Note: the PDK is modified. The flow below ran on ASAP7 with modified .lib files, in which the cells' delays, pin capacitances and power were randomly rescaled. The results are therefore not those of the original ASAP7. The other PDK files (.lef, .gds, wire RC) are unchanged.

===== src/rtl/nv_ram_fifo_pkg.sv =====
// ============================================================================
// Module      : nv_ram_fifo_pkg
// Description : Shared geometry constants for the 512x32 RAM-backed FIFO.
// Revision    : 1.0 - initial release
// ============================================================================
`default_nettype none

package nv_ram_fifo_pkg;

    localparam int AW    = 9;
    localparam int DW    = 32;
    localparam int DEPTH = 1 << AW;

endpackage : nv_ram_fifo_pkg

`default_nettype wire


===== src/rtl/nv_ram_fifo_ctrl_512x32.sv =====
// ============================================================================
// Module      : nv_ram_fifo_ctrl_512x32
// Description : Valid/ready FIFO controller driving an external 512x32 RAM
//               with a registered read stage. The optional high-water-mark
//               tracker is enabled by defining NV_RAM_FIFO_HWM_EN.
// Revision    : 1.0 - initial release
// ============================================================================
`default_nettype none

module nv_ram_fifo_ctrl_512x32 #(
    parameter int AW    = nv_ram_fifo_pkg::AW,
    parameter int DW    = nv_ram_fifo_pkg::DW,
    parameter int DEPTH = nv_ram_fifo_pkg::DEPTH
) (
    input  logic          clk,
    input  logic          rst,
    input  logic          wr_pvld,
    output logic          wr_prdy,
    input  logic [DW-1:0] wr_pd,
    output logic          rd_pvld,
    input  logic          rd_prdy,
    output logic [DW-1:0] rd_pd,
    output logic [AW-1:0] ram_wa,
    output logic          ram_we,
    output logic [DW-1:0] ram_di,
    output logic [AW-1:0] ram_ra,
    output logic          ram_re,
    input  logic [DW-1:0] ram_dout,
    output logic [31:0]   ram_pwrbus_pd,
    output logic [AW:0]   fifo_count,
    input  logic          hwm_clr,
    output logic [AW:0]   hwm_count
);

    localparam logic [AW:0]   FULL_CNT = (AW+1)'(DEPTH);
    localparam logic [AW-1:0] LAST_PTR = AW'(DEPTH - 1);

    logic [AW-1:0] wptr_q, wptr_d;
    logic [AW-1:0] rptr_q, rptr_d;
    logic [AW:0]   unf_q,  unf_d;
    logic [AW:0]   cnt_q,  cnt_d;
    logic          rd_pvld_q, rd_pvld_d;
    logic          wr_acc;
    logic          rd_fetch;
    logic          rd_pop;

    assign wr_prdy  = (cnt_q != FULL_CNT);
    assign wr_acc   = wr_pvld & wr_prdy;
    // A fetch only targets entries already committed, so ra never equals wa.
    assign rd_fetch = (unf_q != '0) & (~rd_pvld_q | rd_prdy);
    assign rd_pop   = rd_pvld_q & rd_prdy;

    assign ram_we        = wr_acc;
    assign ram_wa        = wptr_q;
    assign ram_di        = wr_pd;
    assign ram_re        = rd_fetch;
    assign ram_ra        = rptr_q;
    assign ram_pwrbus_pd = 32'd0;
    assign rd_pvld       = rd_pvld_q;
    assign rd_pd         = ram_dout;
    assign fifo_count    = cnt_q;

    always_comb begin
        wptr_d    = wptr_q;
        rptr_d    = rptr_q;
        unf_d     = unf_q;
        cnt_d     = cnt_q;
        rd_pvld_d = rd_pvld_q;

        if (wr_acc) begin
            wptr_d = (wptr_q == LAST_PTR) ? '0 : wptr_q + 1'b1;
        end
        if (rd_fetch) begin
            rptr_d = (rptr_q == LAST_PTR) ? '0 : rptr_q + 1'b1;
        end

        case ({wr_acc, rd_fetch})
            2'b10:   unf_d = unf_q + 1'b1;
            2'b01:   unf_d = unf_q - 1'b1;
            default: unf_d = unf_q;
        endcase

        // The displayed entry stays counted until popped, protecting its slot.
        case ({wr_acc, rd_pop})
            2'b10:   cnt_d = cnt_q + 1'b1;
            2'b01:   cnt_d = cnt_q - 1'b1;
            default: cnt_d = cnt_q;
        endcase

        if (rd_fetch) begin
            rd_pvld_d = 1'b1;
        end else if (rd_prdy) begin
            rd_pvld_d = 1'b0;
        end
    end

    always_ff @(posedge clk or posedge rst) begin
        if (rst) begin
            wptr_q    <= '0;
            rptr_q    <= '0;
            unf_q     <= '0;
            cnt_q     <= '0;
            rd_pvld_q <= 1'b0;
        end else begin
            wptr_q    <= wptr_d;
            rptr_q    <= rptr_d;
            unf_q     <= unf_d;
            cnt_q     <= cnt_d;
            rd_pvld_q <= rd_pvld_d;
        end
    end

`ifdef NV_RAM_FIFO_HWM_EN
    logic [AW:0] hwm_q, hwm_d;

    always_comb begin
        hwm_d = hwm_q;
        if (hwm_clr) begin
            hwm_d = cnt_q;
        end else if (cnt_q > hwm_q) begin
            hwm_d = cnt_q;
        end
    end

    always_ff @(posedge clk or posedge rst) begin
        if (rst) begin
            hwm_q <= '0;
        end else begin
            hwm_q <= hwm_d;
        end
    end

    assign hwm_count = hwm_q;
`else
    logic hwm_clr_unused;

    assign hwm_clr_unused = hwm_clr;
    assign hwm_count      = '0;
`endif

endmodule : nv_ram_fifo_ctrl_512x32

`default_nettype wire

===== config.mk =====
export PLATFORM = asap7
export DESIGN_NAME = nv_ram_fifo_ctrl_512x32
export DESIGN_NICKNAME = d
export VERILOG_FILES = /design/src/rtl/nv_ram_fifo_pkg.sv /design/src/rtl/nv_ram_fifo_ctrl_512x32.sv
export SDC_FILE = /design/constraint.sdc
export NUM_CORES = 1
export LEC_CHECK = 0
export BUFFER_PORTS_ARGS = -buffer_cell BUFx3_ASAP7_75t_R
export CAP_MARGIN = 25
export CORE_ASPECT_RATIO = 0.5
export CORE_MARGIN = 1
export CORE_UTILIZATION = 40
export CORNER = TC
export DETAILED_ROUTE_END_ITERATION = 10
export PLACE_DENSITY_LB_ADDON = 0.25
export RECOVER_POWER = 25
export REMOVE_ABC_BUFFERS = 1
export SYNTH_ARGS = -nofsm -noshare
export SYNTH_HDL_FRONTEND = slang
export SYNTH_SLANG_ARGS = --single-unit
export TC_NLDM_LIB_FILES = /design/modified/asap7sc7p5t_AO_RVT_TT_nldm_211120.lib /design/modified/asap7sc7p5t_INVBUF_RVT_TT_nldm_220122.lib /design/modified/asap7sc7p5t_OA_RVT_TT_nldm_211120.lib /design/modified/asap7sc7p5t_SIMPLE_RVT_TT_nldm_211120.lib /design/modified/asap7sc7p5t_SEQ_RVT_TT_nldm_220123.lib

===== constraint.sdc =====
# times in ps, capacitances in fF
create_clock -name clk -period 570 [get_ports clk]
set_input_delay 114 -clock clk [delete_from_list [all_inputs] [get_ports clk]]
set_output_delay 114 -clock clk [all_outputs]
set_load 5 [all_outputs]

===== asap7_excerpts/config.mk =====
# Some lines of asap7/config.mk
# A value set with ?= is a default, which the design's own settings replace.
export DONT_USE_CELLS          = *x1p*_ASAP7* *xp*_ASAP7*
export DONT_USE_CELLS          += SDF* ICG*
export IO_PLACER_H             ?= M4
export IO_PLACER_V             ?= M5
export PLACE_DENSITY ?= 0.60
export MIN_ROUTING_LAYER       ?= M2
export MIN_CLK_ROUTING_LAYER   ?= M4
export MAX_ROUTING_LAYER       ?= M7

===== asap7_excerpts/tech.lef =====
# Some lines of asap7/lef/asap7_tech_1x_201209.lef
LAYER M1
  TYPE ROUTING ;
  DIRECTION VERTICAL ;
  PITCH 0.036 ;
  WIDTH 0.018 ;
END M1
LAYER M2
  TYPE ROUTING ;
  DIRECTION HORIZONTAL ;
  WIDTH 0.018 ;
  PITCH 0.045 0.036 ;
END M2
LAYER M3
  TYPE ROUTING ;
  DIRECTION VERTICAL ;
  PITCH 0.036 ;
  WIDTH 0.018 ;
END M3
LAYER M4
  TYPE ROUTING ;
  DIRECTION HORIZONTAL ;
  PITCH 0.048 ;
  WIDTH 0.024 ;
END M4
LAYER M5
  TYPE ROUTING ;
  DIRECTION VERTICAL ;
  PITCH 0.048 ;
  WIDTH 0.024 ;
END M5
LAYER M6
  TYPE ROUTING ;
  DIRECTION HORIZONTAL ;
  PITCH 0.064 ;
  WIDTH 0.032 ;
END M6
LAYER M7
  TYPE ROUTING ;
  DIRECTION VERTICAL ;
  PITCH 0.064 ;
  WIDTH 0.032 ;
  TYPE ROUTING ;
  DIRECTION VERTICAL ;
END M7
# Some lines of asap7/lef/asap7sc7p5t_28_R_1x_220121a.lef
SITE asap7sc7p5t
  CLASS CORE ;
  SIZE 0.054 BY 0.270 ;
END asap7sc7p5t

===== asap7_excerpts/setRC.tcl =====
# Some lines of asap7/setRC.tcl
# kohm/um and fF/um, for estimates until the routed wires are extracted.
set_layer_rc -layer M2 -resistance 4.62311E-02 -capacitance 1.84542E-01
set_layer_rc -layer M3 -resistance 3.63251E-02 -capacitance 1.53955E-01
set_layer_rc -layer M4 -resistance 2.03083E-02 -capacitance 1.89434E-01
set_layer_rc -layer M5 -resistance 1.93005E-02 -capacitance 1.71593E-01
set_layer_rc -layer M6 -resistance 1.18619E-02 -capacitance 1.76146E-01
set_layer_rc -layer M7 -resistance 1.25311E-02 -capacitance 1.47030E-01
set_wire_rc -signal -resistance 3.23151E-02 -capacitance 1.73323E-01
set_wire_rc -clock -resistance 5.13971E-02 -capacitance 1.44549E-01

===== asap7_excerpts/modified/cells.lib =====
/* modified .lib: these are not the original PDK's values */
/* An excerpt, not the whole library; the values are the modified ones that the flow read. It holds,
   for a selection of cell families, the type with the most total area after synthesis (run 1). Some
   cells of the worst setup path after synthesis (run 1) are included. Delay tables are given for
   some arcs of that path, cut to the rows and columns near its slews and loads. Where several
   tables fit an arc's edges, the slowest sets its delay; tables that set no delay on this path are
   left out. Further tables are examples, with their first few index points only. All files have the
   units and conditions of the first. Other cells, attributes and tables are omitted. */
/* /design/modified/asap7sc7p5t_AO_RVT_TT_nldm_211120.lib (modified) */
library (asap7sc7p5t_AO_RVT_TT_nldm_211120) {
  delay_model : table_lookup;
  capacitive_load_unit (1,ff);
  leakage_power_unit : "1pW";
  time_unit : "1ps";
  voltage_unit : "1V";
  input_threshold_pct_fall : 50;
  input_threshold_pct_rise : 50;
  nom_voltage : 0.7;
  output_threshold_pct_fall : 50;
  output_threshold_pct_rise : 50;
  slew_lower_threshold_pct_fall : 10;
  slew_lower_threshold_pct_rise : 10;
  slew_upper_threshold_pct_fall : 90;
  slew_upper_threshold_pct_rise : 90;
  lu_table_template (delay_template_7x7_x1) {
    variable_1 : input_net_transition;
    variable_2 : total_output_net_capacitance;
  }
  cell (AO21x1_ASAP7_75t_R) {
    area : 0.08748;
    leakage_power () {
      value : 155.306;
    }
    pin (Y) {
      direction : output;
      function : "(A1 * A2) + (B)";
      max_capacitance : 46.08;
      timing () {
        related_pin : "A1";
        timing_sense : positive_unate;
        timing_type : combinational;
        cell_fall (delay_template_7x7_x1) {
          index_1 ("20, 40");
          index_2 ("0.72, 1.44, 2.88");
          values ( \
            "31.7555, 35.6944, 42.5478", \
            "38.8955, 42.9685, 49.9151" \
          );
        }
      }
    }
    pin (A1) {
      direction : input;
      capacitance : 0.639429;
    }
    pin (A2) {
      direction : input;
      capacitance : 0.655523;
    }
    pin (B) {
      direction : input;
      capacitance : 0.656348;
    }
  }
}
/* /design/modified/asap7sc7p5t_INVBUF_RVT_TT_nldm_220122.lib (modified) */
library (asap7sc7p5t_INVBUF_RVT_TT_nldm_211120) {
  lu_table_template (delay_template_7x7_x1) {
    variable_1 : input_net_transition;
    variable_2 : total_output_net_capacitance;
  }
  power_lut_template (power_template_7x7_x1) {
    variable_1 : input_transition_time;
    variable_2 : total_output_net_capacitance;
  }
  cell (BUFx2_ASAP7_75t_R) {
    area : 0.0729;
    leakage_power () {
      value : 185.539;
    }
    pin (Y) {
      direction : output;
      function : "A";
      max_capacitance : 92.16;
      internal_power () {
        related_pin : "A";
        rise_power (power_template_7x7_x1) {
          index_1 ("5, 10, 20");
          index_2 ("1.44, 2.88");
          values ( \
            "0.130345, 0.136578", \
            "0.127611, 0.133327", \
            "0.121921, 0.12557" \
          );
        }
      }
    }
    pin (A) {
      direction : input;
      capacitance : 0.544965;
    }
  }
  cell (BUFx3_ASAP7_75t_R) {
    area : 0.08748;
    pin (Y) {
      direction : output;
      function : "A";
      max_capacitance : 92.16;
      timing () {
        related_pin : "A";
        timing_sense : positive_unate;
        timing_type : combinational;
        cell_fall (delay_template_7x7_x1) {
          index_1 ("5, 10, 20");
          index_2 ("2.88, 5.76, 11.52, 23.04");
          values ( \
            "13.584, 16.2903, 21.0783, 30.2147", \
            "14.8078, 17.513, 22.3173, 31.4594", \
            "17.4502, 20.1404, 24.8228, 33.9565" \
          );
        }
      }
    }
    pin (A) {
      direction : input;
      capacitance : 0.642182;
    }
  }
  cell (INVx1_ASAP7_75t_R) {
    area : 0.04374;
    leakage_power () {
      value : 70.0876;
    }
    pin (Y) {
      direction : output;
      function : "!A";
      max_capacitance : 46.08;
    }
    pin (A) {
      direction : input;
      capacitance : 0.68812;
    }
  }
  cell (INVx3_ASAP7_75t_R) {
    area : 0.0729;
    pin (Y) {
      direction : output;
      function : "!A";
      max_capacitance : 92.16;
      timing () {
        related_pin : "A";
        timing_sense : negative_unate;
        timing_type : combinational;
        cell_fall (delay_template_7x7_x1) {
          index_1 ("20, 40");
          index_2 ("5.76, 11.52, 23.04");
          values ( \
            "13.1739, 18.8679, 29.7359", \
            "17.5913, 24.7794, 36.0729" \
          );
        }
      }
    }
    pin (A) {
      direction : input;
      capacitance : 1.96121;
    }
  }
}
/* /design/modified/asap7sc7p5t_OA_RVT_TT_nldm_211120.lib (modified) */
library (asap7sc7p5t_OA_RVT_TT_nldm_211120) {
  lu_table_template (delay_template_7x7_x1) {
    variable_1 : input_net_transition;
    variable_2 : total_output_net_capacitance;
  }
  cell (OA21x2_ASAP7_75t_R) {
    area : 0.10206;
    leakage_power () {
      value : 176.044;
    }
    pin (Y) {
      direction : output;
      function : "(A1 * B) + (A2 * B)";
      max_capacitance : 92.16;
      timing () {
        related_pin : "A1";
        timing_sense : positive_unate;
        timing_type : combinational;
        cell_rise (delay_template_7x7_x1) {
          index_1 ("5, 10, 20");
          index_2 ("1.44, 2.88, 5.76");
          values ( \
            "14.9348, 17.546, 22.0782", \
            "16.0116, 18.6211, 23.1477", \
            "18.3555, 20.9253, 25.4599" \
          );
        }
      }
    }
    pin (A1) {
      direction : input;
      capacitance : 0.643433;
    }
    pin (A2) {
      direction : input;
      capacitance : 0.678474;
    }
    pin (B) {
      direction : input;
      capacitance : 0.664279;
    }
  }
}
/* /design/modified/asap7sc7p5t_SIMPLE_RVT_TT_nldm_211120.lib (modified) */
library (asap7sc7p5t_SIMPLE_RVT_TT_nldm_211120) {
  lu_table_template (delay_template_7x7_x1) {
    variable_1 : input_net_transition;
    variable_2 : total_output_net_capacitance;
  }
  power_lut_template (power_template_7x7_x1) {
    variable_1 : input_transition_time;
    variable_2 : total_output_net_capacitance;
  }
  cell (AND2x2_ASAP7_75t_R) {
    area : 0.08748;
    leakage_power () {
      value : 139.301;
    }
    pin (Y) {
      direction : output;
      function : "(A * B)";
      max_capacitance : 92.16;
    }
    pin (A) {
      direction : input;
      capacitance : 0.604158;
    }
    pin (B) {
      direction : input;
      capacitance : 0.657902;
    }
  }
  cell (AND4x1_ASAP7_75t_R) {
    area : 0.10206;
    pin (Y) {
      direction : output;
      function : "(A * B * C * D)";
      max_capacitance : 46.08;
      timing () {
        related_pin : "B";
        timing_sense : positive_unate;
        timing_type : combinational;
        cell_rise (delay_template_7x7_x1) {
          index_1 ("20, 40, 80");
          index_2 ("1.44, 2.88");
          values ( \
            "31.4979, 37.7028", \
            "35.448, 41.5516", \
            "41.2371, 47.6687" \
          );
        }
      }
    }
    pin (A) {
      direction : input;
      capacitance : 0.743275;
    }
    pin (B) {
      direction : input;
      capacitance : 0.690651;
    }
    pin (C) {
      direction : input;
      capacitance : 0.68663;
    }
    pin (D) {
      direction : input;
      capacitance : 0.709724;
    }
  }
  cell (FAx1_ASAP7_75t_R) {
    area : 0.20412;
    leakage_power () {
      value : 169.751;
    }
    pin (CON) {
      direction : output;
      function : "(!A * !B) + (!A * !CI) + (!B * !CI)";
      max_capacitance : 46.08;
      timing () {
        related_pin : "CI";
        timing_sense : negative_unate;
        timing_type : combinational;
        when : "(!A * B)";
        cell_rise (delay_template_7x7_x1) {
          index_1 ("5, 10, 20");
          index_2 ("2.88, 5.76, 11.52");
          values ( \
            "35.4221, 57.8192, 102.458", \
            "36.935, 59.5423, 104.202", \
            "39.9937, 62.5611, 107.204" \
          );
        }
      }
    }
    pin (SN) {
      direction : output;
      function : "(A * B * !CI) + (A * !B * CI) + (!A * B * CI) + (!A * !B * !CI)";
      max_capacitance : 46.08;
    }
    pin (A) {
      direction : input;
      capacitance : 2.00966;
    }
    pin (B) {
      direction : input;
      capacitance : 2.19638;
    }
    pin (CI) {
      direction : input;
      capacitance : 1.64391;
    }
  }
  cell (NAND2x1_ASAP7_75t_R) {
    area : 0.08748;
    leakage_power () {
      value : 91.2355;
    }
    pin (Y) {
      direction : output;
      function : "(!A) + (!B)";
      max_capacitance : 46.08;
    }
    pin (A) {
      direction : input;
      capacitance : 0.92087;
    }
    pin (B) {
      direction : input;
      capacitance : 0.921008;
    }
  }
  cell (NAND2x2_ASAP7_75t_R) {
    area : 0.1458;
    pin (Y) {
      direction : output;
      function : "(!A) + (!B)";
      max_capacitance : 92.16;
      timing () {
        related_pin : "B";
        timing_sense : negative_unate;
        timing_type : combinational;
        cell_rise (delay_template_7x7_x1) {
          index_1 ("20, 40, 80");
          index_2 ("1.44, 2.88, 5.76");
          values ( \
            "9.28105, 11.6743, 15.733", \
            "12.4099, 15.626, 20.7566", \
            "16.855, 21.3195, 28.2276" \
          );
        }
      }
    }
    pin (A) {
      direction : input;
      capacitance : 1.78751;
    }
    pin (B) {
      direction : input;
      capacitance : 1.89675;
    }
  }
  cell (NOR2x1_ASAP7_75t_R) {
    area : 0.08748;
    leakage_power () {
      value : 67.2915;
    }
    pin (Y) {
      direction : output;
      function : "(!A * !B)";
      max_capacitance : 46.08;
      timing () {
        related_pin : "A";
        timing_sense : negative_unate;
        timing_type : combinational;
        cell_rise (delay_template_7x7_x1) {
          index_1 ("5, 10");
          index_2 ("0.72, 1.44");
          values ( \
            "6.55228, 8.53302", \
            "7.6138, 9.61018" \
          );
        }
      }
    }
    pin (A) {
      direction : input;
      capacitance : 1.33181;
    }
    pin (B) {
      direction : input;
      capacitance : 1.35285;
    }
  }
  cell (OR5x1_ASAP7_75t_R) {
    area : 0.11664;
    leakage_power () {
      value : 72.2128;
    }
    pin (Y) {
      direction : output;
      function : "(A) + (B) + (C) + (D) + (E)";
      max_capacitance : 46.08;
      timing () {
        related_pin : "A";
        timing_sense : positive_unate;
        timing_type : combinational;
        cell_rise (delay_template_7x7_x1) {
          index_1 ("5, 10, 20");
          index_2 ("0.72, 1.44, 2.88");
          values ( \
            "11.7443, 14.0424, 18.2629", \
            "12.9738, 15.2536, 19.4617", \
            "15.3236, 17.5864, 21.7791" \
          );
        }
      }
    }
    pin (A) {
      direction : input;
      capacitance : 0.57866;
    }
    pin (B) {
      direction : input;
      capacitance : 0.526027;
    }
    pin (C) {
      direction : input;
      capacitance : 0.524167;
    }
    pin (D) {
      direction : input;
      capacitance : 0.524872;
    }
    pin (E) {
      direction : input;
      capacitance : 0.566657;
    }
  }
  cell (TIEHIx1_ASAP7_75t_R) {
    area : 0.04374;
    leakage_power () {
      value : 0.850528;
    }
    pin (H) {
      direction : output;
      function : "1";
    }
  }
  cell (XNOR2x1_ASAP7_75t_R) {
    area : 0.17496;
    pin (Y) {
      direction : output;
      function : "(A * B) + (!A * !B)";
      max_capacitance : 46.08;
      timing () {
        related_pin : "B";
        timing_sense : negative_unate;
        timing_type : combinational;
        when : "!A";
        cell_rise (delay_template_7x7_x1) {
          index_1 ("20, 40");
          index_2 ("0.72, 1.44, 2.88");
          values ( \
            "10.2004, 12.4821, 16.639", \
            "12.8083, 15.5182, 20.3141" \
          );
        }
      }
    }
    pin (A) {
      direction : input;
      capacitance : 1.53476;
    }
    pin (B) {
      direction : input;
      capacitance : 1.53151;
    }
  }
  cell (XNOR2x2_ASAP7_75t_R) {
    area : 0.16038;
    leakage_power () {
      value : 326.421;
    }
    pin (Y) {
      direction : output;
      function : "(A * B) + (!A * !B)";
      max_capacitance : 92.16;
      internal_power () {
        related_pin : "B";
        when : "!A";
        rise_power (power_template_7x7_x1) {
          index_1 ("5, 10, 20");
          index_2 ("1.44, 2.88, 5.76");
          values ( \
            "0.323196, 0.328369, 0.333452", \
            "0.320583, 0.325542, 0.330439", \
            "0.316735, 0.321694, 0.32687" \
          );
        }
      }
    }
    pin (A) {
      direction : input;
      capacitance : 0.982382;
    }
    pin (B) {
      direction : input;
      capacitance : 0.949751;
    }
  }
}
/* /design/modified/asap7sc7p5t_SEQ_RVT_TT_nldm_220123.lib (modified) */
library (asap7sc7p5t_SEQ_RVT_TT_nldm_220123) {
  lu_table_template (delay_template_7x7) {
    variable_1 : input_net_transition;
    variable_2 : total_output_net_capacitance;
  }
  power_lut_template (passive_power_template_7x1) {
    variable_1 : input_transition_time;
  }
  cell (DFFASRHQNx1_ASAP7_75t_R) {
    area : 0.37908;
    leakage_power () {
      value : 253.928;
    }
    pin (QN) {
      direction : output;
      function : "IQN";
      max_capacitance : 46.08;
      timing () {
        related_pin : "CLK";
        timing_sense : non_unate;
        timing_type : rising_edge;
        cell_rise (delay_template_7x7) {
          index_1 ("5, 10");
          index_2 ("2.88, 5.76");
          values ( \
            "86.4521, 105.215", \
            "88.7514, 107.515" \
          );
        }
      }
    }
    pin (CLK) {
      direction : input;
      capacitance : 0.430496;
      internal_power () {
        when : "(!D * !RESETN * !SETN * !QN)";
        rise_power (passive_power_template_7x1) {
          index_1 ("5, 10");
          values ( \
            "0.138847, 0.137336" \
          );
        }
      }
    }
    pin (D) {
      direction : input;
      capacitance : 0.522361;
    }
    pin (RESETN) {
      direction : input;
      capacitance : 0.688005;
    }
    pin (SETN) {
      direction : input;
      capacitance : 1.00389;
    }
    ff (IQN,IQNN) {
      clear : "!SETN";
      clocked_on : "CLK";
      next_state : "!D";
      preset : "!RESETN";
    }
  }
}

(results with the modified .lib)
# == Yosys cells after proc, flatten, opt, wreduce, memory -nomap -nowiden ==
# Index checks and enable logic that the tools add are counted.
# word_totals
reg_bits,39
inputBits,69
# op_classes
addsub,6
eq_ne,7
n_mux,6
n_bitwise,5
reduce_logical,4
# ops
op,count
10-bit one-hot mux with 2 select lines,2
10-bit by 1-bit adder with 10-bit output (second input constant),2
10-bit by 1-bit subtractor with 10-bit output (second input constant),2
9-bit by 1-bit adder with 9-bit output (second input constant),2
9-bit == test (second input constant),2
9-bit 2-to-1 mux,2
10-bit inequality test (second input constant),1
10-bit nonzero test,1
2-bit nonzero test,3
2-bit by 1-bit == test with 1-bit output (second input constant),2
2-bit == test (second input constant),2
1-bit AND,3
1-bit 2-to-1 mux,2
1-bit NOT,1
1-bit bitwise OR,1

# == Longest topological paths before layout ==
# Gate-level depths: netlist (run 1).
# logic_depth
ltp_word,5
depth_mapped,12
mapped_depth_nobuf,10

# == Worst setup path after synthesis (run 1) ==
# OpenSTA, ideal clock, no wires.
# synth_path
kind,register to register
startpoint,reg unf_q[5]
endpoint,reg unf_q[8]
setup_time_ps,35.0
arrival_ps,413.3
required_ps,535.0
slack_ps,121.7
path_stages_with_launch,12
path_cell_list,DFFASRHQNx1 -> AND4x1 -> AO32x2 -> INVx3 -> NAND2x2 -> INVx2 -> BUFx3 -> FAx1 -> INVx1 -> AO21x1 -> AO33x2 -> XNOR2x1
# synth_between
elab_chain_len,4
# synth_lines
item,line,source
from (decl),nv_ram_fifo_ctrl_512x32.sv:40,"logic [AW:0] unf_q, unf_d;"
from (signal assigned),nv_ram_fifo_ctrl_512x32.sv:107,unf_q <= unf_d;
10-bit nonzero test (*),nv_ram_fifo_ctrl_512x32.sv:50,assign rd_fetch = (unf_q != '0) & (~rd_pvld_q | rd_prdy);
1-bit AND (*),nv_ram_fifo_ctrl_512x32.sv:50,
net ram_re,nv_ram_fifo_ctrl_512x32.sv:27,"output logic ram_re,"
2-bit by 1-bit == test with 1-bit output or 2-bit == test (tied branches),nv_ram_fifo_ctrl_512x32.sv:77,"case ({wr_acc, rd_fetch})"
10-bit one-hot mux with 2 select lines or 2-bit nonzero test (tied branches),-,
# Mark *: on every way through the listed nets, which the timed path passes. The rest lies on a longest branch.
# A chain may end at the register's enable or synchronous reset.

# == Final worst setup path (run 1) ==
# layout_path
startpoint,reg cnt_q[2] (netlist: fifo_count[2])
endpoint,reg unf_q[8]
# layout_between
elab_chain_len,4
# layout_lines
item,line,source
from (decl),nv_ram_fifo_ctrl_512x32.sv:41,"logic [AW:0] cnt_q, cnt_d;"
from (signal assigned),nv_ram_fifo_ctrl_512x32.sv:108,cnt_q <= cnt_d;
10-bit inequality test (*),nv_ram_fifo_ctrl_512x32.sv:47,assign wr_prdy = (cnt_q != FULL_CNT);
1-bit AND (*),nv_ram_fifo_ctrl_512x32.sv:48,assign wr_acc = wr_pvld & wr_prdy;
2-bit by 1-bit == test with 1-bit output or 2-bit == test (tied branches),nv_ram_fifo_ctrl_512x32.sv:77,
10-bit one-hot mux with 2 select lines or 2-bit nonzero test (tied branches),-,
# Every way passes the cells marked *; elsewhere a longest branch is shown, timed or not.

# == Use of the excerpt's cells after synthesis (run 1) ==
# synth_cell_usage
cell,count,area_um2
DFFASRHQNx1,39,14.784
BUFx2,110,8.019
XNOR2x2,28,4.491
INVx1,41,1.793
NOR2x1,11,0.962
AND2x2,10,0.875
OR5x1,7,0.816
OA21x2,7,0.714
AO21x1,8,0.700
NAND2x1,8,0.700
AND4x1,4,0.408
FAx1,2,0.408
XNOR2x1,2,0.350
BUFx3,3,0.262
NAND2x2,1,0.146
INVx3,1,0.073
TIEHIx1,1,0.044
types not in the excerpt (21),53,6.051
total,336,41.597

# == Slew, load and delay along the worst setup path after synthesis (run 1) ==
# OpenSTA, ideal clock, no wires.
# synth_path_start
kind,register to register
launch_clock_arrival_ps,0.0
# synth_path_arcs
cell,arc,edge_in_out,input_slew_ps,output_load_fF,arc_delay_ps
DFFASRHQNx1,CLK -> QN,rise -> rise,0.0,4.61,95.4
AND4x1,B -> Y,rise -> rise,71.4,2.26,43.6
AO32x2,A3 -> Y,rise -> rise,25.7,3.52,49.1
INVx3,A -> Y,rise -> fall,32.6,8.64,19.3
NAND2x2,B -> Y,fall -> rise,23.0,3.25,12.8
INVx2,A -> Y,rise -> fall,15.2,2.59,9.5
BUFx3,A -> Y,fall -> fall,10.6,9.06,20.4
FAx1,CI -> CON,fall -> rise,17.7,3.96,47.8
INVx1,A -> Y,rise -> fall,86.7,1.22,19.6
AO21x1,A1 -> Y,fall -> fall,22.8,0.49,31.5
AO33x2,A2 -> Y,fall -> fall,11.2,1.53,54.6
XNOR2x1,B -> Y,fall -> rise,20.6,0.52,9.7
# synth_capture
arrival_ps,413.3
required_ps,535.0
slack_ps,121.7

(results with the modified .lib)
==> metrics.md, run 1 <==
| Metric | Value |
|---|---|
| WL per Instance | 2.94 um |
| Post-CTS setup buffers | 0 |
| Status | finished clean |
| R2r setup slk | 87 ps |
| Longest Clk Path Bufs | 2 |
| # rows | 26 |
| # setup viols final | 0 |
| WS Path Type | flip-flop to flip-flop |
| WHS Endpoint | unf_q[9] |
| Vias | 2686 |
| WP data arrival | 498 ps |
| DIE AREA | 151 um^2 |
| Synthesis-stage register bit count | 39 |
| Gr usage total | 0.0930 |
| Crit start category | flip-flop |
| Simple-gate share of the synthesized area | 0.175 |
| DIE HEIGHT | 9.21 um |
| Antenna Cells | 0 |
| Max Clock Skew | 2.38 ps |
| GR Overflow Total | 0 |
| CP required | 585 ps |
| Dpl hpwl | 947 um |
| Reg2reg end | unf_q[8] |
| H-tree depth | 2 |
| R2R Path Start | fifo_count[2] |
| Wl on M2 | 352 um |
| Minimum clock period | 483 ps |
| Routed wire length on M4 | 272 um |
| Slew Limit Headroom | 0.555 |
| M3 routed WL | 303 um |
| Synthesis Warnings | 1 |
| Cell Area, Synth | 41.6 um^2 |
| Global placement routability congestion | 0.537 |
| Fmax | 2070 MHz |
| Hold path depth | 1 |
| RSZ-0062 raised after global routing | false |
| First-pass GRT wire length | 1640 um |
| Mapped Cells | 336 |
| Hold Crit Class | flip-flop to flip-flop |
| Syn avg cell area | 0.124 um^2 |
| Max Fanout on Critical Path | 13 |
| PwrDens | 9720 nW/um^2 |
| Post-DRT Antenna Nets | 0 |
| Peak supply drop | 1440 uV |
| Post-synthesis sequential area ratio | 0.355 |
| Post-synth ARST share | 1.00 |
| Layout cell share with drive strength beyond 1 | 0.317 |
| Starting density of the core | 0.413 |
| Mean number of vias per cell | 6.73 |
| Clk sinks | 39 |
| Xor-xnor portion of the synthesized cell area | 0.120 |
| Post-Layout Cell Count | 399 |
| Largest net degree at the start of global routing | 40 |
| DRC viols | 0 |
| Adder-Cell Fraction of Synth Area | 0.00981 |
| Layout area overhead | 1.09% |
| LEAKAGE | 0.0296 uW |
| # hold bufs at CTS | 0 |
| Worst r2r path cells | 10 |
| DP Cell Count | 391 |
| Initial DRT Pass Iterations | 4 |
| CTS clk-pin slew, worst paths | 17 ps |
| Port bufs | 35 |
| Top_reg_cell synth | DFFASRHQNx1 |
| Final hold violations | 0 |
| Main combinational cell family by area after synthesis | buffers and inverters |
| Final nets | 417 |
| Total CTS buffers | 5 |
| Fin crit share | 0.847 |
| Setup TNS | 0 ps |
| Routed WL | 1170 um |
| CTS resizes | 0 |
| Final Max Slew Viols | 0 |
| Crit. End Element | flip-flop |
| Vias in the first global route | 2513 |
| # IOs | 207 |
| Worst slew pin tran | 143 ps |
| Compound-cell area share of the yosys netlist | 0.0806 |
| Skew-Pair Late Insertion Delay | 40 ps |
| DIE WIDTH | 16.4 um |
| Synth cell types | 38 |
| Clock root buffer master | BUFx4 |
| Min-delay src | unf_q[9] |
| Max Cap Viol | 0 |
| CTS tree | done |
| Initial DRC count | 31 |
| Core area | 101 um^2 |
-- per-layer routing --
layer | vias to the layer above | share of wire | global-route usage
M5 | 92 | 0.092 | 0.0467
M7 | - | 0.0017 | 0.00115
M1 | 895 | - | -
M2 | 1336 | 0.30 | 0.157
M6 | 12 | 0.11 | 0.111
M3 | 190 | 0.26 | 0.0970
M4 | 161 | 0.23 | 0.115
-- worst max-delay path, stage by stage, from the launching register on --
cell and delay, ps:
DFFASRHQNx1 114, AND5x2 50, AND4x2 46, OR2x2 25, NAND2x2 10, INVx2 27, FAx1 52, NAND2x1 25
AO21x1 36, AO33x2 50, XNOR2x1 17
-- state kept, by name, summed over array words and instances, names as in the netlist --
name        count
ram_wa          9
ram_ra          9
unf_q          10
fifo_count     10
rd_pvld         1
-- layout by cell type (no fill, tap or decap), drive strengths merged, types with 7 or more instances in the layout --
master and n:
NAND2 9, NOR2 11, OR5 7, AO21 8
TIELO 42, OR3 7, OR4 7, XNOR2 30
INV 46, TIEHI 39, OA21 7, BUF 46
AND2 10, DFFASRHQN 39
-- synthesized netlist by cell type, types with 3 or more instances --
cell         number  area [um^2]
AND3x1            5        0.437
OR5x1             7        0.816
AO21x1            8        0.700
NAND2x1           8        0.700
INVx1            41         1.79
AND2x2           10        0.875
BUFx6f            3        0.437
BUFx2           110         8.02
XNOR2x2          28         4.49
OR2x2             4        0.350
NOR2x1           11        0.962
AND4x1            4        0.408
DFFASRHQNx1      39         14.8
OR3x1             7        0.612
OR4x1             7        0.714
OAI21x1           6        0.700
BUFx3             3        0.262
OA21x2            7        0.714
-- how the worst max path moves through the flow --
stage / from / cells past startpoint / slack (ps) / endpoint
2_1_floorplan: unf_q[3] / 10 / 108 / unf_q[8]
3_3_place_gp: fifo_count[2] / 10 / 90 / unf_q[8]
3_5_place_dp: fifo_count[2] / 10 / 89 / unf_q[8]
4_1_cts: fifo_count[2] / 10 / 92 / unf_q[8]
5_1_grt: fifo_count[2] / 10 / 76 / unf_q[8]
6_report: fifo_count[2] / 10 / 87 / unf_q[8]
-- layout make-up --
cell class / instances / area (um^2)
tie: 81 / 3.54
sequential: 39 / 14.8
timing repair buffer: 40 / 3.47
fill: 530 / 58.8
inverter: 44 / 1.98
tap: 52 / 1.52
multi-input combinational: 135 / 16.0
clock inverter: 2 / 0.146
clock buffer: 6 / 0.583
-- stage by stage --
step	area [um^2]	power (uW)	setup slack, ps	util	hold slack [ps]
after floorplan	36.3	306	108	-	69.1
after global placement	41.3	365	89.8	0.410	71.7
after detailed placement	41.3	368	88.6	0.410	72.4
after CTS	42.1	411	92.2	0.417	71.7
after global routing	42.0	426	76.3	0.417	73.9
final	42.0	409	87.1	0.417	70.5
-- power breakdown --
group	internal, uW	leakage [uW]	total [uW]	switching, uW
logic	87.1	0.0222	244	157
clock network	14.5	0.00111	41.6	27.1
registers	74.5	0.00633	123	48.4
total	176	0.0296	409	233
-- cell families after synthesis --
family / after synthesis
adder cells (fa/ha/maj): 2
other: 2
AO/OA/AOI/OAI: 30
flip-flops: 39
XOR/XNOR: 31
AND/OR/NAND/NOR: 72
buffers and inverters: 160
(Power assumes the default switching activity.)
==> run 2: changes to the inputs <==
==> constraint.sdc (replaced) <==
# times in ps, capacitances in fF
create_clock -name clk -period 410 [get_ports clk]
set_input_delay 82 -clock clk [delete_from_list [all_inputs] [get_ports clk]]
set_output_delay 82 -clock clk [all_outputs]
set_load 5 [all_outputs]
(results with the modified .lib)
==> run 2 against run 1 <==
Combinational power up 59%. Critical path depth unchanged. Worst setup slack got worse by 72 ps. Via count rose by 3.3%. Worst hold slack got worse by 15 ps. Sequential power rose by 20%. First-iteration DRC count is 39% higher. Clock skew rose by 0.40 ps. Largest power group unchanged. Maximum frequency grew 22%. Core utilization rose by 1.6 points. Cell count rose by 4.5%. Highest routed layer unchanged. Largest cell class unchanged. Wire length grew 0.60%. Critical path type unchanged.
==> metrics.md, run 2 (synthesis gave the netlist of run 1 again) <==
| Metric | Value |
|---|---|
| Longest Clk Path Bufs | 2 (unchanged) |
| Peak supply drop | 2210 uV (+53%) |
| WS Path Type | flip-flop to flip-flop |
| DIE AREA | 151 um^2 (unchanged) |
| Starting density of the core | 0.413 (unchanged) |
| Worst slew pin tran | 122 ps (-20.7 ps) |
| Max Cap Viol | 0 (unchanged) |
| Pwr Total | 593 uW (+45%) |
| Routed WL | 1180 um (+0.60%) |
| Crit. End Element | flip-flop |
| Storage element area | 14.8 um^2 (unchanged) |
| Post-DRT Antenna Nets | 0 (unchanged) |
| Initial DRC count | 43 (+39%) |
| WL per Instance | 2.83 um (-3.7%) |
| Sw Share | 0.556 (-0.0131) |
| Max Clock Skew | 2.78 ps (+0.401 ps) |
| Logic gate share of total power | 0.653 (+0.055) |
| Final Cell Area | 43.6 um^2 (+3.7%) |
| Total CTS buffers | 5 (unchanged) |
| Net Sw Power | 330 uW (+42%) |
| Layout area overhead | 4.87% |
| CTS tree | done |
| Commonest non-fill, non-tap cell in the layout | BUFx3 |
| P_int | 263 uW (+49%) |
| Placed Area | 42.9 um^2 (+3.8%) |
| Clock root buffer master | BUFx4 |
| Initial DRT Pass Iterations | 2 (-2) |
| Crit start category | flip-flop |
| Worst-path cell chain | AND4x1 > AO32x2 > INVx3 > NAND2x2 > INVx2 > FAx1 > NAND2x1 > AO21x1 > AO33x2 > XNOR2x1 |
| CTS clk-pin slew, worst paths | 17 ps (about the same) |
| Fin crit share | 0.963 (+0.116) |
| Final core occ | 0.433 (+0.0156) |
| CTS resizes | 0 (unchanged) |
| Gr usage total | 0.0932 (+0.000276) |
| Pre-CTS setup slack | 19.1 ps (-69.6 ps) |
| Largest net degree at the start of global routing | 40 (unchanged) |
| CP max-delay cell | DFFASRHQNx1 |
| Mean number of vias per cell | 6.65 (-1.1%) |
| Port bufs | 35 (unchanged) |
| Wl on M2 | 349 um (-0.85%) |
| Post-CTS setup buffers | 0 (unchanged) |
| WP data arrival | 412 ps (-86 ps) |
| Routed wire length on M4 | 289 um (+6.3%) |
| LEAKAGE | 0.0325 uW (+9.8%) |
| Slew Limit Headroom | 0.619 (+0.0646) |
| DIE HEIGHT | 9.21 um (unchanged) |
| # IOs | 207 (unchanged) |
| Minimum clock period | 395 ps (-87.9 ps) |
| Layout filler cell count | 546 (+3.0%) |
| Hold Crit Class | input pin to async pin |
| Core area | 101 um^2 (unchanged) |
| Dpl hpwl | 960 um (+1.3%) |
| Vias | 2775 (+3.3%) |
| Layout cell share with drive strength beyond 1 | 0.351 (+0.0337) |
| Share of power burned in registers | 0.250 (-0.051) |
| R2r setup slk | 15 ps (-72 ps) |
| Worst Slack Setup Final | 15.0 ps (-72.1 ps) |
| Commonest non-fill, non-tap cells in the layout | 56 x BUFx3, 42 x TIELOx1, 41 x INVx1 |
| DRC viols | 0 (unchanged) |
| Multi-input gate area | 16.0 um^2 (unchanged) |
| R2R Path Start | unf_q[7] |
| Fmax | 2530 MHz (+22%) |
| Vias in the first global route | 2647 (+5.3%) |
| H-tree depth | 2 (unchanged) |
| Skew-Pair Late Insertion Delay | 40 ps (about the same) |
| Critical path startpoint | unf_q[7] |
| Max Fanout on Critical Path | 5 (-8) |
| PwrDens | 13600 nW/um^2 (+40%) |
| # setup viols final | 0 (unchanged) |
| # rows | 26 (unchanged) |
| Max stage delay on crit path | 84 ps (-30 ps) |
| CP required | 427 ps (-158 ps) |
| Clk network pwr share | 0.098 (-0.004) |
| Global placement routability congestion | 0.547 (+1.9%) |
| DIE WIDTH | 16.4 um (unchanged) |
| First-pass GRT wire length | 1670 um (+1.8%) |
| Antenna Cells | 0 (unchanged) |
| Clk sinks | 39 (unchanged) |
| Final Max Slew Viols | 0 (unchanged) |
| # hold bufs at CTS | 0 (unchanged) |
| M3 routed WL | 308 um (+1.7%) |
| Final nets | 435 (+4.3%) |
| Final hold violations | 0 (unchanged) |
| Status | finished clean |
| RSZ-0062 raised after global routing | false |
| GR Overflow Total | 0 (unchanged) |
==> run 2: cell count changes in the layout (fill, tap and decap cells not counted), sizes merged <==
cell  before  now
BUF       46   64
==> run 2: path summary, 6_finish.rpt <==
check | cells after the start | endpoint
min in group clk | 3 | rd_pvld
max reg2reg | 10 | unf_q[8]
max in group asynchronous | 3 | unf_q[0]
max | 10 | unf_q[8]
min | 3 | ram_wa[8]
min reg2reg | 1 | unf_q[9]
==> run 2: per-layer routing <==
layer  vias to the layer above  share of wire  GRT usage
M4                         138           0.24      0.121
M2                        1382           0.30      0.155
M5                          96          0.092     0.0428
M1                         931              -          -
M6                          16           0.10      0.104
M3                         212           0.26      0.101
M7                           -         0.0017    0.00115
==> run 2: power groups by stage <==
| stage | clock (uW) | combinational, uW | sequential, uW |
|---|---|---|---|
| after floorplan | 0 | 249 | 177 |
| after global placement | 0 | 385 | 148 |
| after detailed placement | 0 | 388 | 150 |
| after CTS | 58.8 | 389 | 148 |
| after global routing | 61.4 | 404 | 152 |
| final | 57.9 | 387 | 148 |
==> run 2: critical path, delay by kind of cell (launching register included) <==
kind | cells | cell delay (ps)
AOI/OAI and AO/OA | 3 | 145
xor gates and xnor gates | 1 | 10
adders and majority gates | 1 | 39
buffers and inverters | 2 | 25
DFF | 1 | 84
and+or+nand+nor | 3 | 67
==> run 2: final cells by class <==
cell class	count	share of cell area
clock buffers	6	0.0134
inverters	44	0.0455
multi-input cells	135	0.367
flip-flops and latches	39	0.339
tie cells	81	0.0812
well taps	52	0.0348
clock inverters	2	0.00334
repair buffers	58	0.116
==> run 2: per-stage QoR <==
step,hold slack [ps],cells,TNS (ps)
global route,56.3,417,0
detailed placement,72.1,409,0
global placement,71.1,409,0
finish,55.8,417,0
floorplan,69.1,299,-102
CTS,50.4,417,0
==> run 3: changes to the inputs <==
--- a/config.mk
+++ b/config.mk
@@ -5,7 +5,7 @@
 export SDC_FILE = /design/constraint.sdc
 export NUM_CORES = 1
 export LEC_CHECK = 0
-export BUFFER_PORTS_ARGS = -buffer_cell BUFx3_ASAP7_75t_R
+export BUFFER_PORTS_ARGS = -buffer_cell BUFx4_ASAP7_75t_R
 export CAP_MARGIN = 25
 export CORE_ASPECT_RATIO = 0.5
 export CORE_MARGIN = 1
(results with the modified .lib)
==> run 3 against run 2 <==
Clock power about the same. Maximum frequency decreased by 0.34%. Via count is 1.7% lower. Critical endpoint unchanged. Largest cell class unchanged.
==> metrics.md, run 3 (synthesis gave the netlist of run 1 again) <==
| Metric | Value |
|---|---|
| DIE AREA | 151 um^2 (unchanged) |
| Port bufs | 35 (unchanged) |
| R2R Path Start | unf_q[7] |
| Routed WL | 1190 um (+0.42%) |
| Status | finished clean |
| CTS clk-pin slew, worst paths | 18 ps (about the same) |
| Antenna Cells | 0 (unchanged) |
| Fin crit share | 0.967 (+0.00332) |
| CP required | 427 ps (about the same) |
| Fmax | 2520 MHz (-0.34%) |
| Commonest non-fill, non-tap cells in the layout | 42 x TIELOx1, 41 x INVx1, 40 x BUFx4 |
| Final Cell Area | 44.1 um^2 (+1.2%) |
| WP data arrival | 413 ps (about the same) |
| Initial DRT Pass Iterations | 2 (unchanged) |
| Worst r2r path cells | 10 (unchanged) |
| CP max-delay cell | DFFASRHQNx1 |
| Hold Crit Class | input pin to async pin |
| Clk sinks | 39 (unchanged) |
| Crit. End Element | flip-flop |
| Max Clock Skew | 2.89 ps (+0.117 ps) |
| Reg2reg end | unf_q[8] |
| Vias | 2727 (-1.7%) |
| Final Max Slew Viols | 0 (unchanged) |
| WL per Instance | 2.84 um (+0.42%) |
| Longest Clk Path Bufs | 2 (unchanged) |
| DRC viols | 0 (unchanged) |
| DIE HEIGHT | 9.21 um (unchanged) |
| # rows | 26 (unchanged) |
| CTS tree | done |
| Max Cap Viol | 0 (unchanged) |
| Mean number of vias per cell | 6.54 (-1.7%) |
| Post-CTS setup buffers | 0 (unchanged) |
| GR Overflow Total | 0 (unchanged) |
| Worst slew pin tran | 124 ps (+1.71 ps) |
| Largest net degree at the start of global routing | 40 (unchanged) |
| # IOs | 207 (unchanged) |
| Post-DRT Antenna Nets | 0 (unchanged) |
| Crit start category | flip-flop |
| Starting density of the core | 0.413 (unchanged) |
| Layout area overhead | 6.13% |
| Critical path startpoint | unf_q[7] |
| Skew-Pair Late Insertion Delay | 40 ps (about the same) |
| Max stage delay on crit path | 84 ps (about the same) |
| Final core occ | 0.438 (+0.00521) |
| Layout cell share with drive strength beyond 1 | 0.351 (unchanged) |
| First-pass GRT wire length | 1670 um (about the same) |
| Worst-path cell chain | AND4x1 > AO32x2 > INVx3 > NAND2x2 > INVx2 > FAx1 > NAND2x1 > AO21x1 > AO33x2 > XNOR2x1 |
| Commonest non-fill, non-tap cell in the layout | TIELOx1 |
| WS Path Type | flip-flop to flip-flop |
| LEAKAGE | 0.0335 uW (+2.9%) |
| Initial DRC count | 71 (+65%) |
| Core area | 101 um^2 (unchanged) |
| Clock root buffer master | BUFx4 |
| Wl on M2 | 345 um (-1.1%) |
| Peak supply drop | 2470 uV (+12%) |
| Slew Limit Headroom | 0.614 (-0.00534) |
| R2r setup slk | 14 ps (about the same) |
| Final nets | 435 (unchanged) |
| # hold bufs at CTS | 0 (unchanged) |
| Final hold violations | 0 (unchanged) |
| Minimum clock period | 396 ps (+1.36 ps) |
| Pre-CTS setup slack | 18.1 ps (-0.903 ps) |
| DIE WIDTH | 16.4 um (unchanged) |
| Max Fanout on Critical Path | 5 (unchanged) |
| CTS resizes | 0 (unchanged) |
| Setup crit end | unf_q[8] |
| Routed wire length on M4 | 286 um (-1.0%) |
| H-tree depth | 2 (unchanged) |
| Global placement routability congestion | 0.548 (+0.18%) |
| PwrDens | 13600 nW/um^2 (-0.16%) |
| # setup viols final | 0 (unchanged) |
| M3 routed WL | 309 um (+0.32%) |
| Placed Area | 43.4 um^2 (+1.2%) |
| Vias in the first global route | 2557 (-3.4%) |
| Dpl hpwl | 964 um (+0.45%) |
| RSZ-0062 raised after global routing | false |
| Gr usage total | 0.0935 (+0.000216) |
| Worst Slack Setup Final | 13.6 ps (-1.36 ps) |
| Total CTS buffers | 5 (unchanged) |
==> run 3: power by group <==
part,leakage [uW],switching (uW),internal (uW)
registers,0.00633,44.6,103
logic,0.0260,246,148
clock network,0.00111,37.5,20.1
==> run 3: layout make-up <==
type / count / area [um^2]
Tap cell: 52 / 1.52
Clock inverter: 2 / 0.146
Inverter: 44 / 1.98
Clock buffer: 6 / 0.583
Tie cell: 81 / 3.54
Fill cell: 521 / 56.7
Sequential cell: 39 / 14.8
Multi-Input combinational cell: 135 / 16.0
Timing Repair Buffer: 58 / 5.57
==> run 3: worst min-delay path by stage <==
| stage | start | end | cells past startpoint |
|---|---|---|---|
| detailed placement | unf_q[9] | unf_q[9] | 1 |
| global placement | unf_q[9] | unf_q[9] | 1 |
| floorplan | unf_q[9] | unf_q[9] | 1 |
| finish | rst | fifo_count[8] | 3 |
| CTS | rst | fifo_count[8] | 3 |
| global route | rd_prdy | rd_pvld | 3 |
==> run 3: layer usage <==
metal  vias up  share of wire  GRT usage
M3         193           0.26     0.0980
M4         158           0.24      0.120
M6          16           0.11      0.109
M2        1333           0.29      0.157
M5          96          0.092     0.0439
M1         931              -          -
M7           -         0.0025    0.00115
==> run 3: metrics by stage <==
step	cells	TNS (ps)	total power [uW]	hold WS [ps]
3_5_place_dp	409	0	544	71.7
5_1_grt	417	0	624	62.0
2_1_floorplan	299	-102	426	69.1
6_report	417	0	599	62.8
4_1_cts	417	0	602	56.4
3_3_place_gp	409	0	539	71.1
==> run 3: worst max-delay path, delay by kind of cell, from the launching register on <==
| family | cells | cell delay [ps] |
|---|---|---|
| compound gates | 3 | 145 |
| flops | 1 | 84 |
| simple gates | 3 | 67 |
| fa+ha+maj | 1 | 39 |
| buf+inv | 2 | 25 |
| xor+xnor | 1 | 10 |
